**src/rtl/hub75_scan_driver.sv**
```systemverilog
// rtl/hub75_scan_driver.sv - HUB75 row-pair scan driver fed from a synchronous-read frame buffer
module hub75_scan_driver #(
    parameter int COLS       = 32,
    parameter int SCAN_ROWS  = 16,
    parameter int ROW_BITS   = 4,
    parameter int ADDR_WIDTH = 9,
    parameter int ON_CYCLES  = 64
) (
    input  logic                  clk,
    input  logic                  rst_n,
    input  logic                  en,
    output logic                  r_en,
    output logic [ADDR_WIDTH-1:0] r_addr,
    input  logic [15:0]           r_data,
    output logic [5:0]            rgb,
    output logic [ROW_BITS-1:0]   row_addr,
    output logic                  hub_clk,
    output logic                  lat,
    output logic                  oe_n,
    output logic                  frame_done
);

    localparam int COL_W = (COLS > 1) ? $clog2(COLS) : 1;
    localparam int ON_W  = (ON_CYCLES > 1) ? $clog2(ON_CYCLES) : 1;

    localparam logic [COL_W-1:0]    COL_LAST = COL_W'(COLS - 1);
    localparam logic [ROW_BITS-1:0] ROW_LAST = ROW_BITS'(SCAN_ROWS - 1);
    localparam logic [ON_W-1:0]     ON_LAST  = ON_W'(ON_CYCLES - 1);

    typedef enum logic [2:0] {
        IDLE,
        FETCH,
        WAIT,
        SHIFT_LO,
        SHIFT_HI,
        BLANK,
        LATCH,
        DISPLAY
    } state_t;

    state_t state, state_nxt;

    logic [ROW_BITS-1:0]   row, row_nxt;
    logic [COL_W-1:0]      col, col_nxt;
    logic [ON_W-1:0]       on_cnt;
    logic                  row_end;

    logic                  r_en_d;
    logic [ADDR_WIDTH-1:0] r_addr_d;
    logic [5:0]            rgb_d;
    logic [ROW_BITS-1:0]   row_addr_d;
    logic                  hub_clk_d;
    logic                  lat_d;
    logic                  oe_n_d;
    logic                  frame_done_d;

    // Upper frame-buffer bits carry nothing for the panel.
    logic unused_data_bits;
    assign unused_data_bits = ^r_data[15:6];

    // State register plus scan position and on-time counter.
    always_ff @(posedge clk or negedge rst_n) begin
        if (!rst_n) begin
            state  <= IDLE;
            row    <= '0;
            col    <= '0;
            on_cnt <= '0;
        end else begin
            state  <= state_nxt;
            row    <= row_nxt;
            col    <= col_nxt;
            on_cnt <= (state == DISPLAY) ? on_cnt + 1'b1 : '0;
        end
    end

    // Next-state and next scan position; en is only looked at in IDLE and at the end of DISPLAY.
    always_comb begin
        state_nxt = state;
        row_nxt   = row;
        col_nxt   = col;
        row_end   = (state == DISPLAY) && (on_cnt == ON_LAST);
        case (state)
            IDLE: begin
                if (en) begin
                    state_nxt = FETCH;
                    col_nxt   = '0;
                end
            end
            FETCH:    state_nxt = WAIT;
            WAIT:     state_nxt = SHIFT_LO;
            SHIFT_LO: state_nxt = SHIFT_HI;
            SHIFT_HI: begin
                if (col == COL_LAST) begin
                    state_nxt = BLANK;
                end else begin
                    col_nxt   = col + 1'b1;
                    state_nxt = FETCH;
                end
            end
            BLANK:    state_nxt = LATCH;
            LATCH:    state_nxt = DISPLAY;
            DISPLAY: begin
                if (row_end) begin
                    col_nxt   = '0;
                    row_nxt   = (row == ROW_LAST) ? '0 : row + 1'b1;
                    state_nxt = en ? FETCH : IDLE;
                end
            end
            default:  state_nxt = IDLE;
        endcase
    end

    // Output values for the coming cycle, decoded from the next state so every pin comes from a flop.
    always_comb begin
        r_en_d       = (state_nxt == FETCH);
        r_addr_d     = r_addr;
        if (state_nxt == FETCH) begin
            r_addr_d = ADDR_WIDTH'(row_nxt) * ADDR_WIDTH'(COLS) + ADDR_WIDTH'(col_nxt);
        end
        rgb_d        = (state == WAIT) ? r_data[5:0] : rgb;
        row_addr_d   = (state_nxt == BLANK) ? row : row_addr;
        hub_clk_d    = (state_nxt == SHIFT_HI);
        lat_d        = (state_nxt == LATCH);
        oe_n_d       = (state_nxt != DISPLAY);
        frame_done_d = row_end && (row == ROW_LAST);
    end

    // Registered panel and memory outputs.
    always_ff @(posedge clk or negedge rst_n) begin
        if (!rst_n) begin
            r_en       <= 1'b0;
            r_addr     <= '0;
            rgb        <= '0;
            row_addr   <= '0;
            hub_clk    <= 1'b0;
            lat        <= 1'b0;
            oe_n       <= 1'b1;
            frame_done <= 1'b0;
        end else begin
            r_en       <= r_en_d;
            r_addr     <= r_addr_d;
            rgb        <= rgb_d;
            row_addr   <= row_addr_d;
            hub_clk    <= hub_clk_d;
            lat        <= lat_d;
            oe_n       <= oe_n_d;
            frame_done <= frame_done_d;
        end
    end

endmodule

```
**config.mk**
```make
export PLATFORM = asap7
export DESIGN_NAME = hub75_scan_driver
export DESIGN_NICKNAME = d
export VERILOG_FILES = /design/src/rtl/hub75_scan_driver.sv
export SDC_FILE = /design/constraint.sdc
export NUM_CORES = 1
export LEC_CHECK = 0
export ABC_CLOCK_PERIOD_IN_PS = 530
export BUFFER_PORTS_ARGS = -buffer_cell BUFx2_ASAP7_75t_R
export CAP_MARGIN = 20
export CORE_ASPECT_RATIO = 0.7
export CORE_UTILIZATION = 56
export CORNER = WC
export DETAILED_ROUTE_END_ITERATION = 10
export PLACE_DENSITY = 0.91
export SLEW_MARGIN = 20
export SYNTH_ARGS = -nofsm -noshare
export SYNTH_HDL_FRONTEND = slang
export SYNTH_SLANG_ARGS = --single-unit
```
**constraint.sdc**
```tcl
# times in ps, capacitances in fF
create_clock -name clk -period 530 [get_ports clk]
set_input_delay 26.5 -clock clk [delete_from_list [all_inputs] [get_ports clk]]
set_output_delay 26.5 -clock clk [all_outputs]
set_load 2 [all_outputs]
```
==> summary.md, run 1 <==
| Metric | Value |
|---|---|
| P&R area growth vs syn | `23.75%` |
| Via density | `roughly 6` |
| Synth warn | `1` |
| Final net count | `307` |
| Seq/Total Area, Yosys | `54.60%` |
| Layout cell share with drive strength beyond 1 | `between 30% and 40%` |
| GRT Util Overall | `7.567%` |
| Mapped Avg Cell Area | `0.1511 sq um` |
| Top-count cell post-synth | `DFFASRHQNx1` |
| Critical path class | `reg2reg` |
| Max-slew violations | `0` |
| Die area | `between 80 and 90 sq um` |
| Pwr Density | `6412 mW/mm^2` |
| Detailed-route via count | `2006` |
| Area contributors post-synth | `DFFASRHQNx1, INVx1, AND3x1` |
| Post-Route WL | `497 microns` |
| Clk Latency, worst-skew pair | `around 80 ps` |
| CTS max path bufs | `2` |
| Startpoint types | `register` |
| Register area | `15.92 sq um` |
| Setup TNS | `0 ps` |
| DR pass1 iterations | `3` |
| Final Hold Fails | `0` |
| Syn Inst Count | `193` |
| Ant diodes | `0` |
| Gr ovfl total | `0` |
| First-pass GRT wire length | `843 microns` |
| Critical Path Sink Type | `register` |
| Port Buf Inserts | `32` |
| RSZ-0062 raised after global routing | `no` |
| Hold path cells | `3` |
| Pleak | `366.6 nW` |
| RR Endpoint | `col[2]` |
| Final HPWL DP | `362.8 microns` |
| Slew HR | `between 40 and 50%` |
| Worst path arrival time | `544 ps` |
| WP data required | `586 ps` |
| CTS H-tree lvls | `2` |
| IO Count | `43` |
| Number of library cell types mapped by synthesis | `29` |
| Core Region | `51.00 sq um` |
| Worst hold endpoint | `state[0]` |
| Multi-input gate area | `~11 sq um` |
| CTS tree | `done` |
| Worst R2R Path Depth | `5` |
| Power consumption | `0.0002314 W` |
| Worst slew pin tran | `161.4 ps` |
| Placed insts | `309` |
| Hold Crit Start | `en` |
| Fillcell total | `256` |
| Flop-to-flop setup slack | `42 ps` |
| Clock skew | `roughly 7.9 ps` |
| HP Class | `in2reg` |
| Status | `complete, no violations` |
| Maxcap violations | `0` |
| List of most frequent post-synthesis cells | `DFFASRHQNx1, INVx1, AND3x1, AO21x1, NOR2x1` |
| Share of the synthesized area in the top cell type | `54.60%` |
| Synth Register Bits | `42` |
| Reg2reg start | `state[0]` |
| Cell Area, Synth | `29.16 sq um` |
| DRT antenna net count | `0` |
| Max frequency | `2050 MHz` |
| M4 wire len | `62 microns` |
| Clk slew on worst S/H paths | `58 ps` |
| Busiest grt layer | `M2` |
| Peak fanout along the critical path | `9` |
| Period utilization | `about 92%` |
| CTS root buffer | `BUFx2` |
| Die extent in y | `8.037 microns` |
| WL/cell | `~1.5 microns` |
| Area leader, netlist | `DFFASRHQNx1` |
| DRC viols | `0` |
| Die Width | `approximately 11 microns` |
| Total CTS buffers | `5` |
| Main synth FF type | `DFFASRHQNx1` |
| Initial Utilization | `57.18%` |
| Fin cells | `roughly 330` |
| M2 Usage GRT | `approximately 17%` |
| 1st-iter DRT viols | `81` |
| WHS | `6.331 ps` |
| M3 GRT Util | `between 10% and 20%` |
| Wl on M2 | `169 microns` |
| Endpoints failing setup | `0` |
| Vias in the first global route | `~1900` |
| FFs w/ async S/R, synth | `100.0%` |
| Minimum clock period | `487.7 ps` |
| Post-CTS Resized | `0` |
| Final GP Congestion | `0.5395` |
| Maximum vdd drop | `2.867 mV` |
| Row Count | `22` |
| Clock Sinks | `42` |
| Largest net degree at the start of global routing | `24` |
| M3 Wirelength | `251 microns` |
| M4 Resource Use GR | `3.159%` |
worst max-delay path, stage by stage, from the launching register on:
cell and delay (ps):
DFFASRHQNx1 141, AND2x2 60, NAND2x1 51, OR4x1 111
OA211x2 85, INVx1 15
cells by family after synthesis:
kind of cell | share of synthesized area [%]
simple gates | 20.40
buf+inv | 8.600
flops | 54.60
compound gates | 13.50
xor+xnor | 2.750
other cells | 0.1500
final cells by class:
type	count	share of cell area, %
sequential	42	44.12
multi-input combinational	104	29.62
timing repair buffer	53	10.71
tie	42	5.091
inverter	40	5.010
tap	44	3.556
clock buffer	6	1.495
clock inverter	2	0.4040
per-layer routing:
layer,part of all wire [%],vias to the layer above
M6,0,0
M3,51,138
M2,34,1079
M5,2.6,0
M1,-,765
M7,0,-
M4,12,24
power breakdown:
| group | total (W) | leakage (nW) | switching (W) | internal (W) |
|---|---|---|---|---|
| combinational | 0.0000868 | 267 | 0.0000417 | 0.0000448 |
| clock | 0.0000376 | 10.1 | 0.0000237 | 0.0000139 |
| sequential | 0.000107 | 89.7 | 0.0000188 | 0.0000882 |
worst max path at each step:
stage                         start        end  slack [ps]  depth (start not counted)
after detailed placement   state[0]     col[2]          54                          5
after global routing       state[0]     col[2]          24                          5
after CTS                  state[0]     col[2]          44                          5
final                      state[0]     col[2]          42                          5
after floorplan           on_cnt[0]  r_addr[8]          68                          6
after global placement     state[0]     col[2]          58                          5
metrics by stage:
| stage | utilization [%] | setup slack [ps] | area, sq um |
|---|---|---|---|
| floorplan | - | 68.29 | 30.95 |
| global placement | 67.12 | 57.76 | 34.23 |
| detailed placement | 67.12 | 54.08 | 34.23 |
| CTS | 70.75 | 43.98 | 36.09 |
| global route | 70.75 | 24.35 | 36.09 |
| finish | 70.75 | 42.27 | 36.09 |
state kept, by name, indices dropped and copies added (netlist names):
signal and cells:
r_addr 9, lat 1, oe_n 1, rgb 6, row 4, frame_done 1
state 3, row_addr 4, r_en 1, hub_clk 1, col 5, on_cnt 6
placed cells by master (no fill, tap or decap), types with 4 or more instances in the layout:
cell	n
OR4x1	4
AO21x1	12
XNOR2x2	5
NOR2x1	11
AND3x1	12
INVx1	39
BUFx2	58
TIEHIx1	42
OR5x1	4
DFFASRHQNx1	42
OA21x2	8
NAND2x1	10
AND2x2	4
AO21x2	4
OR3x1	10
what timing repair did:
action	4_1_cts	5_1_grt
endpoints found under the setup margin	0	0
hold buffers	16	0
setup buffers	0	0
endpoints found under the hold margin	26	0
Power figures use the tool's default switching activity.
==> run 2, diff against run 1 <==
Settings changed: CAP_MARGIN 20 to unset, CORE_UTILIZATION 56 to 25, PLACE_DENSITY 0.91 to 0.54.
==> run 2 against run 1 <==
Design area rose by 2.9%. Via count fell by 1.7%. Sequential share of layout area fell by 1.3 points. Sequential power barely moved. Power rose by 1.8%. Clock skew fell by 3.3 ps. Critical endpoint is now r_addr[8]. Largest cell class unchanged. Highest routed layer unchanged.
==> summary.md, run 2 (same netlist as run 1, synthesis figures left out) <==
| Metric | Value |
|---|---|
| Status | `complete, no violations (unchanged)` |
| Slew HR | `45.73% (was 49.57%)` |
| Max reg flops | `9 (unchanged)` |
| Sw Share | `35.99% (was 36.40%)` |
| Clk slew on worst S/H paths | `38 ps (was 58 ps)` |
| First-pass GRT wire length | `833 microns (was 843 microns)` |
| WP data required | `586 ps (about the same)` |
| Core Region | `114.5 sq um (was 51.00 sq um)` |
| CTS tree | `done (unchanged)` |
| Maximum vdd drop | `1.111 mV (was 2.867 mV)` |
| Biggest regs | `r_addr (9), on_cnt (6), rgb (6) (unchanged)` |
| Clock Sinks | `42 (unchanged)` |
| Vias in the first global route | `1795 (was 1873)` |
| CTS max path bufs | `2 (unchanged)` |
| Pwr Density | `6343 mW/mm^2 (was 6412 mW/mm^2)` |
| Family with the most delay on the worst path | `simple AND/OR/NAND/NOR gates (unchanged)` |
| Most frequent cells in the layout | `BUFx2, DFFASRHQNx1, TIEHIx1, INVx1 (unchanged)` |
| Util after Layout | `32.44% (was 70.75%)` |
| P&R area growth vs syn | `27.40% (was 23.75%)` |
| Die area | `164.5 sq um (was 85.39 sq um)` |
| Period utilization | `89.44% (was 92.03%)` |
| Final GP Congestion | `0.5322 (was 0.5395)` |
| Fillcell total | `582 (was 256)` |
| DR pass1 iterations | `2 (was 3)` |
| Comb pwr share | `38.0% (was 37.5%)` |
| Via density | `5.478 (was 6.024)` |
| Die Width | `14.91 microns (was 10.62 microns)` |
| Commonest non-fill, non-tap cell in the layout | `BUFx2 (unchanged)` |
| Critical path class | `reg2reg (unchanged)` |
| M3 Wirelength | `225 microns (was 251 microns)` |
| Post-Route WL | `542 microns (was 497 microns)` |
| Max-slew violations | `0 (unchanged)` |
| WHS | `11.57 ps (was 6.331 ps)` |
| Critical path buffer and inverter count | `1 (unchanged)` |
| Critical Path Sink Type | `register (unchanged)` |
| Wl on M2 | `265 microns (was 169 microns)` |
| Detailed-route via count | `1972 (was 2006)` |
| Minimum clock period | `474.0 ps (was 487.7 ps)` |
| Total CTS buffers | `5 (unchanged)` |
| DRT antenna net count | `0 (unchanged)` |
| Setup TNS | `0 ps (unchanged)` |
| Worst slew pin tran | `173.7 ps (was 161.4 ps)` |
| Clk Latency, worst-skew pair | `82 ps (was 81 ps)` |
| Layout cell share with drive strength beyond 1 | `33.33% (was 32.18%)` |
| Clock skew | `4.597 ps (was 7.943 ps)` |
| Final net count | `312 (was 307)` |
| Startpoint types | `register (unchanged)` |
| Flop-to-flop setup slack | `56 ps (was 42 ps)` |
| HP Class | `in2reg (unchanged)` |
| CP peak stage delay | `114 ps (was 141 ps)` |
| Final HPWL DP | `375 microns (was 362.8 microns)` |
| DRC viols | `0 (unchanged)` |
| RSZ-0062 raised after global routing | `no (unchanged)` |
| GRT Util Overall | `4.048% (was 7.567%)` |
| Top reg by flops | `r_addr (unchanged)` |
| Ant diodes | `0 (unchanged)` |
| Final Hold Fails | `0 (unchanged)` |
| Die extent in y | `11.04 microns (was 8.037 microns)` |
| Int Pwr | `0.0001505 W (was 0.0001468 W)` |
| Initial Utilization | `25.46% (was 57.18%)` |
| IO Count | `43 (unchanged)` |
| Endpoints failing setup | `0 (unchanged)` |
| Largest net degree at the start of global routing | `25 (was 24)` |
| Maxcap violations | `0 (unchanged)` |
| WL/cell | `1.506 microns (was 1.492 microns)` |
| Row Count | `33 (was 22)` |
| Port Buf Inserts | `32 (unchanged)` |
| Seq pwr share | `44.6% (was 46.3%)` |
| CTS root buffer | `BUFx4 (was BUFx2)` |
| Worst path arrival time | `530 ps (was 544 ps)` |
| Pleak | `374.6 nW (was 366.6 nW)` |
| Gr ovfl total | `0 (unchanged)` |
| Net load switching power | `0.00008480 W (was 0.00008422 W)` |
| CTS H-tree lvls | `2 (unchanged)` |
| Cell Chain, Critical Path | `OR5x1 -> BUFx2 -> OR4x1 -> XNOR2x2 -> AND3x1 -> AO21x2 (was AND2x2 -> NAND2x1 -> OR4x1 -> OA211x2 -> INVx1)` |
| Post-CTS Resized | `0 (unchanged)` |
| M4 wire len | `33 microns (was 62 microns)` |
| Max frequency | `2110 MHz (was 2050 MHz)` |
| Clock power frac | `17.4% (was 16.2%)` |
| Peak fanout along the critical path | `6 (was 9)` |
| 1st-iter DRT viols | `30 (was 81)` |
| Max stage delay cell, worst path | `DFFASRHQNx1 (unchanged)` |
run 2: cell types whose count changed in the layout (fill, tap and decap cells not counted):
cell   change
BUFx4      +5
BUFx2      +1
BUFx8      -1
INVx3      -1
INVx4      +1
run 2: layout make-up:
| type | count | area [sq um] | share of cell area, % |
|---|---|---|---|
| Clock buffer | 6 | 0.5832 | 1.570 |
| Tie cell | 42 | 1.837 | 4.945 |
| Timing Repair Buffer | 58 | 4.228 | 11.38 |
| Multi-Input combinational cell | 104 | 10.69 | 28.77 |
| Inverter | 40 | 1.808 | 4.867 |
| Sequential cell | 42 | 15.92 | 42.86 |
| Tap cell | 66 | 1.925 | 5.181 |
| Clock inverter | 2 | 0.1604 | 0.4317 |
run 2: worst reg2reg max path: stages, from the launching register on:
cell and delay, ps:
DFFASRHQNx1 114, OR5x1 103, BUFx2 48, OR4x1 70, XNOR2x2 52, AND3x1 36, AO21x2 25
run 2: what timing repair did:
action,in CTS,in global routing
endpoints found under the setup margin,0,0
endpoints found under the hold margin,32,0
hold buffers,18,0
setup buffers,0,0
run 2: per-layer routing:
metal | up-vias | GRT usage (%) | share of wire (%)
M1 | 775 | - | -
M2 | 1106 | 10.17 | 49
M3 | 71 | 6.605 | 42
M4 | 20 | 1.844 | 6.1
M5 | 0 | 1.420 | 3.3
M6 | 0 | 0 | 0
M7 | - | 0 | 0
run 2: path summary, 6_finish.rpt:
kind / from / end / depth (start not counted)
setup / recovery: on_cnt[2] / r_addr[8] / 6
hold / removal: en / state[0] / 3
setup reg to reg: on_cnt[2] / r_addr[8] / 6
hold reg to reg: r_addr[2] / r_addr[2] / 1
max in group asynchronous: rst_n / rgb[1] / 5
min in group asynchronous: rst_n / oe_n / 5
run 2: through the flow:
step           std cells  cell area (sq um)  total power, W  setup WS (ps)
6_report             360              37.15       0.0002357          55.96
3_3_place_gp         334              35.09       0.0001943          63.22
4_1_cts              360              37.15       0.0002384          54.84
3_5_place_dp         334              35.09       0.0001951          60.37
2_1_floorplan        234              30.95       0.0001731          68.29
5_1_grt              360              37.15       0.0002458          43.90
run 2: power by group through the flow:
stage               sequential (W)  clock (W)  combinational, W
floorplan                 0.000105          0         0.0000679
global placement          0.000107          0         0.0000878
detailed placement        0.000107          0         0.0000884
CTS                       0.000105  0.0000431         0.0000903
global route              0.000106  0.0000447         0.0000946
finish                    0.000105  0.0000410         0.0000895
==> run 3, diff against run 2 <==
Settings changed: ABC_AREA set to 1, PLACE_DENSITY 0.54 to 0.51.
==> run 3 against run 2 <==
Combinational power is 37% higher. Design area is 3.6% higher. Critical path type unchanged. Power is 13% higher. Area after synthesis is 3.4% higher. Sequential power is 13% lower. Synthesized cell count is 7.8% higher. Hold slack better by 2.6 ps. Highest routed layer unchanged. Flip-flop and latch count stayed put. Utilization is 0.62 points higher. Largest power group is now combinational logic. Via count is 2.5% lower. Die area is 2.8% higher. Critical path depth is 3 higher.
==> summary.md, run 3 <==
| Metric | Value |
|---|---|
| Top reg by flops | `r_addr (unchanged)` |
| Seq pwr share | `34.5% (was 44.6%)` |
| Peak fanout along the critical path | `7 (was 6)` |
| WP data required | `581 ps (was 586 ps)` |
| Worst slew pin tran | `165.3 ps (was 173.7 ps)` |
| Top cell by count, worst path | `NAND2x1` |
| CTS root buffer | `BUFx4 (unchanged)` |
| Clk slew on worst S/H paths | `36 ps (was 38 ps)` |
| List of most frequent post-synthesis cells | `INVx1, DFFASRHQNx1, NOR2x1, OAI21x1 (was DFFASRHQNx1, INVx1, AND3x1, AO21x1, NOR2x1)` |
| Post-Route WL | `533 microns (was 542 microns)` |
| Critical Path Sink Type | `register (unchanged)` |
| WL/cell | `1.429 microns (was 1.506 microns)` |
| Post-CTS Resized | `0 (unchanged)` |
| 1st-iter DRT viols | `50 (was 30)` |
| Period utilization | `86.07% (was 89.44%)` |
| Most frequent cells in the layout | `INVx1, BUFx2, DFFASRHQNx1, TIEHIx1, NOR2x1 (was BUFx2, DFFASRHQNx1, TIEHIx1, INVx1)` |
| Startpoint types | `register (unchanged)` |
| P&R area growth vs syn | `27.72% (was 27.40%)` |
| Top-count cell post-synth | `INVx1 (was DFFASRHQNx1)` |
| Maxcap violations | `0 (unchanged)` |
| Minimum clock period | `456.2 ps (was 474.0 ps)` |
| Net load switching power | `0.0001176 W (was 0.00008480 W)` |
| M3 Wirelength | `232 microns (was 225 microns)` |
| Main synth FF type | `DFFASRHQNx1 (unchanged)` |
| Critical path buffer and inverter count | `1 (unchanged)` |
| Gr ovfl total | `0 (unchanged)` |
| FFs w/ async S/R, synth | `100.0% (unchanged)` |
| Die Width | `15.12 microns (was 14.91 microns)` |
| Area leader, netlist | `DFFASRHQNx1 (unchanged)` |
| Syn Inst Count | `208 (was 193)` |
| Status | `complete, no violations (unchanged)` |
| Pwr Density | `6905 mW/mm^2 (was 6343 mW/mm^2)` |
| IO Count | `43 (unchanged)` |
| Clk Latency, worst-skew pair | `82 ps (about the same)` |
| Critical path class | `reg2reg (unchanged)` |
| First-pass GRT wire length | `900 microns (was 833 microns)` |
| CTS tree | `done (unchanged)` |
| Initial Utilization | `25.88% (was 25.46%)` |
| Max stage delay cell, worst path | `DFFASRHQNx1 (unchanged)` |
| Share of the synthesized area in the top cell type | `52.83% (was 54.60%)` |
| Wl on M2 | `244 microns (was 265 microns)` |
| Max frequency | `2192 MHz (was 2110 MHz)` |
| CTS max path bufs | `2 (unchanged)` |
| WHS | `14.22 ps (was 11.57 ps)` |
| Layout cell share with drive strength beyond 1 | `26.71% (was 33.33%)` |
| Max reg flops | `9 (unchanged)` |
| Setup TNS | `0 ps (unchanged)` |
| Synth Register Bits | `42 (unchanged)` |
| Int Pwr | `0.0001478 W (was 0.0001505 W)` |
| Final net count | `325 (was 312)` |
| Endpoints failing setup | `0 (unchanged)` |
| DRT antenna net count | `0 (unchanged)` |
| Biggest regs | `r_addr (9), on_cnt (6), rgb (6) (unchanged)` |
| HP Class | `in2reg (unchanged)` |
| Clock power frac | `19.2% (was 17.4%)` |
| Cell Chain, Critical Path | `NOR2x2 -> AND2x4 -> INVx1 -> AOI21x1 -> NAND2x1 -> NOR2x1 -> NAND2x1 -> NAND2x1 -> OAI21x1 (was OR5x1 -> BUFx2 -> OR4x1 -> XNOR2x2 -> AND3x1 -> AO21x2)` |
| M4 wire len | `41 microns (was 33 microns)` |
| Final HPWL DP | `405.2 microns (was 375 microns)` |
| Ant diodes | `0 (unchanged)` |
| CTS H-tree lvls | `2 (unchanged)` |
| Clock skew | `4.283 ps (was 4.597 ps)` |
| RSZ-0062 raised after global routing | `no (unchanged)` |
| CP peak stage delay | `125 ps (was 114 ps)` |
| Synth warn | `1 (unchanged)` |
| Clock Sinks | `42 (unchanged)` |
| DRC viols | `0 (unchanged)` |
| Die area | `169.1 sq um (was 164.5 sq um)` |
| Mapped Avg Cell Area | `0.1449 sq um (was 0.1511 sq um)` |
| Max-slew violations | `0 (unchanged)` |
| Vias in the first global route | `1898 (was 1795)` |
| Row Count | `33 (unchanged)` |
| GRT Util Overall | `4.210% (was 4.048%)` |
| Design area | `38.49 sq um (was 37.15 sq um)` |
| Port Buf Inserts | `32 (unchanged)` |
| Seq/Total Area, Yosys | `52.83% (was 54.60%)` |
| Final GP Congestion | `0.5248 (was 0.5322)` |
| Area contributors post-synth | `DFFASRHQNx1, INVx1, OAI21x1 (was DFFASRHQNx1, INVx1, AND3x1)` |
| Family with the most delay on the worst path | `simple AND/OR/NAND/NOR gates (unchanged)` |
| Die extent in y | `11.19 microns (was 11.04 microns)` |
| Final Hold Fails | `0 (unchanged)` |
| Core Region | `116.4 sq um (was 114.5 sq um)` |
| Largest net degree at the start of global routing | `24 (was 25)` |
| Dpl cell area | `36.19 sq um (was 35.09 sq um)` |
| Maximum vdd drop | `1.345 mV (was 1.111 mV)` |
| Via density | `5.153 (was 5.478)` |
| Worst path arrival time | `507 ps (was 530 ps)` |
| Comb pwr share | `46.2% (was 38.0%)` |
| Total CTS buffers | `5 (unchanged)` |
| DR pass1 iterations | `3 (was 2)` |
| Number of library cell types mapped by synthesis | `25 (was 29)` |
| Sw Share | `44.24% (was 35.99%)` |
| Slew HR | `48.34% (was 45.73%)` |
| Cell Area, Synth | `30.14 sq um (was 29.16 sq um)` |
| Detailed-route via count | `1922 (was 1972)` |
| Pleak | `355.4 nW (was 374.6 nW)` |
-- run 3: area by class of cell --
class | count | area, sq um
Clock buffer | 7 | 0.9185
Fill cell | 584 | 77.94
Tap cell | 66 | 1.925
Multi-Input combinational cell | 107 | 11.43
Sequential cell | 42 | 15.92
Tie cell | 42 | 1.837
Clock inverter | 1 | 0.07290
Timing Repair Buffer | 52 | 3.791
Inverter | 56 | 2.595
-- run 3: repair_timing --
action,in CTS,in global routing
endpoints found under the hold margin,31,0
setup buffers,0,0
hold buffers,18,0
-- run 3: logic make-up after synthesis --
kind of cell / count (synthesis) / share of synthesized area, %
flops: 42 / 52.83
simple gates: 60 / 20.37
buf+inv: 58 / 9.095
other cells: 1 / 0.1451
compound gates: 43 / 15.43
xor+xnor: 4 / 2.129
-- run 3: tightest hold or removal path: cells and delay by family --
kind                   cells  cell delay (ps)
buffers and inverters      2               55
AOI/OAI and AO/OA          2               39
-- run 3: final timing paths --
check / from / endpoint / slack [ps] / depth (start not counted)
max in group asynchronous: rst_n / rgb[1] / 420 / 5
worst min-delay path: en / state[0] / 14 / 4
worst max register to register: state[0] / r_addr[1] / 74 / 9
worst min register to register: row[3] / frame_done / 94 / 1
worst max-delay path: state[0] / r_addr[1] / 74 / 9
min in group asynchronous: rst_n / oe_n / 17 / 5
-- run 3: power by group through the flow --
stage | combinational [W] | clock, W | sequential, W
2_1_floorplan | 0.0000964 | 0 | 0.0000923
3_3_place_gp | 0.000122 | 0 | 0.0000935
3_5_place_dp | 0.000123 | 0 | 0.0000936
4_1_cts | 0.000125 | 0.0000524 | 0.0000920
5_1_grt | 0.000131 | 0.0000546 | 0.0000930
6_report | 0.000123 | 0.0000511 | 0.0000918
-- run 3: per-stage QoR --
| step | setup WS (ps) | total power, W | util (%) | instances |
|---|---|---|---|---|
| detailed placement | 74.20 | 0.0002166 | 31.08 | 347 |
| global placement | 79.64 | 0.0002154 | 31.08 | 347 |
| floorplan | 83.65 | 0.0001887 | - | 249 |
| finish | 73.81 | 0.0002658 | 33.06 | 373 |
| global route | 54.96 | 0.0002786 | 33.06 | 373 |
| CTS | 71.39 | 0.0002693 | 33.06 | 373 |
-- run 3: metal layers --
metal  part of all wire [%]  up-vias  global-route usage, %
M1                        -      774                      -
M2                       46     1062                  10.04
M3                       44       67                  7.418
M4                      7.7       19                  2.197
M5                      2.6        0                  1.051
M6                        0        0                      0
M7                        0        -                      0
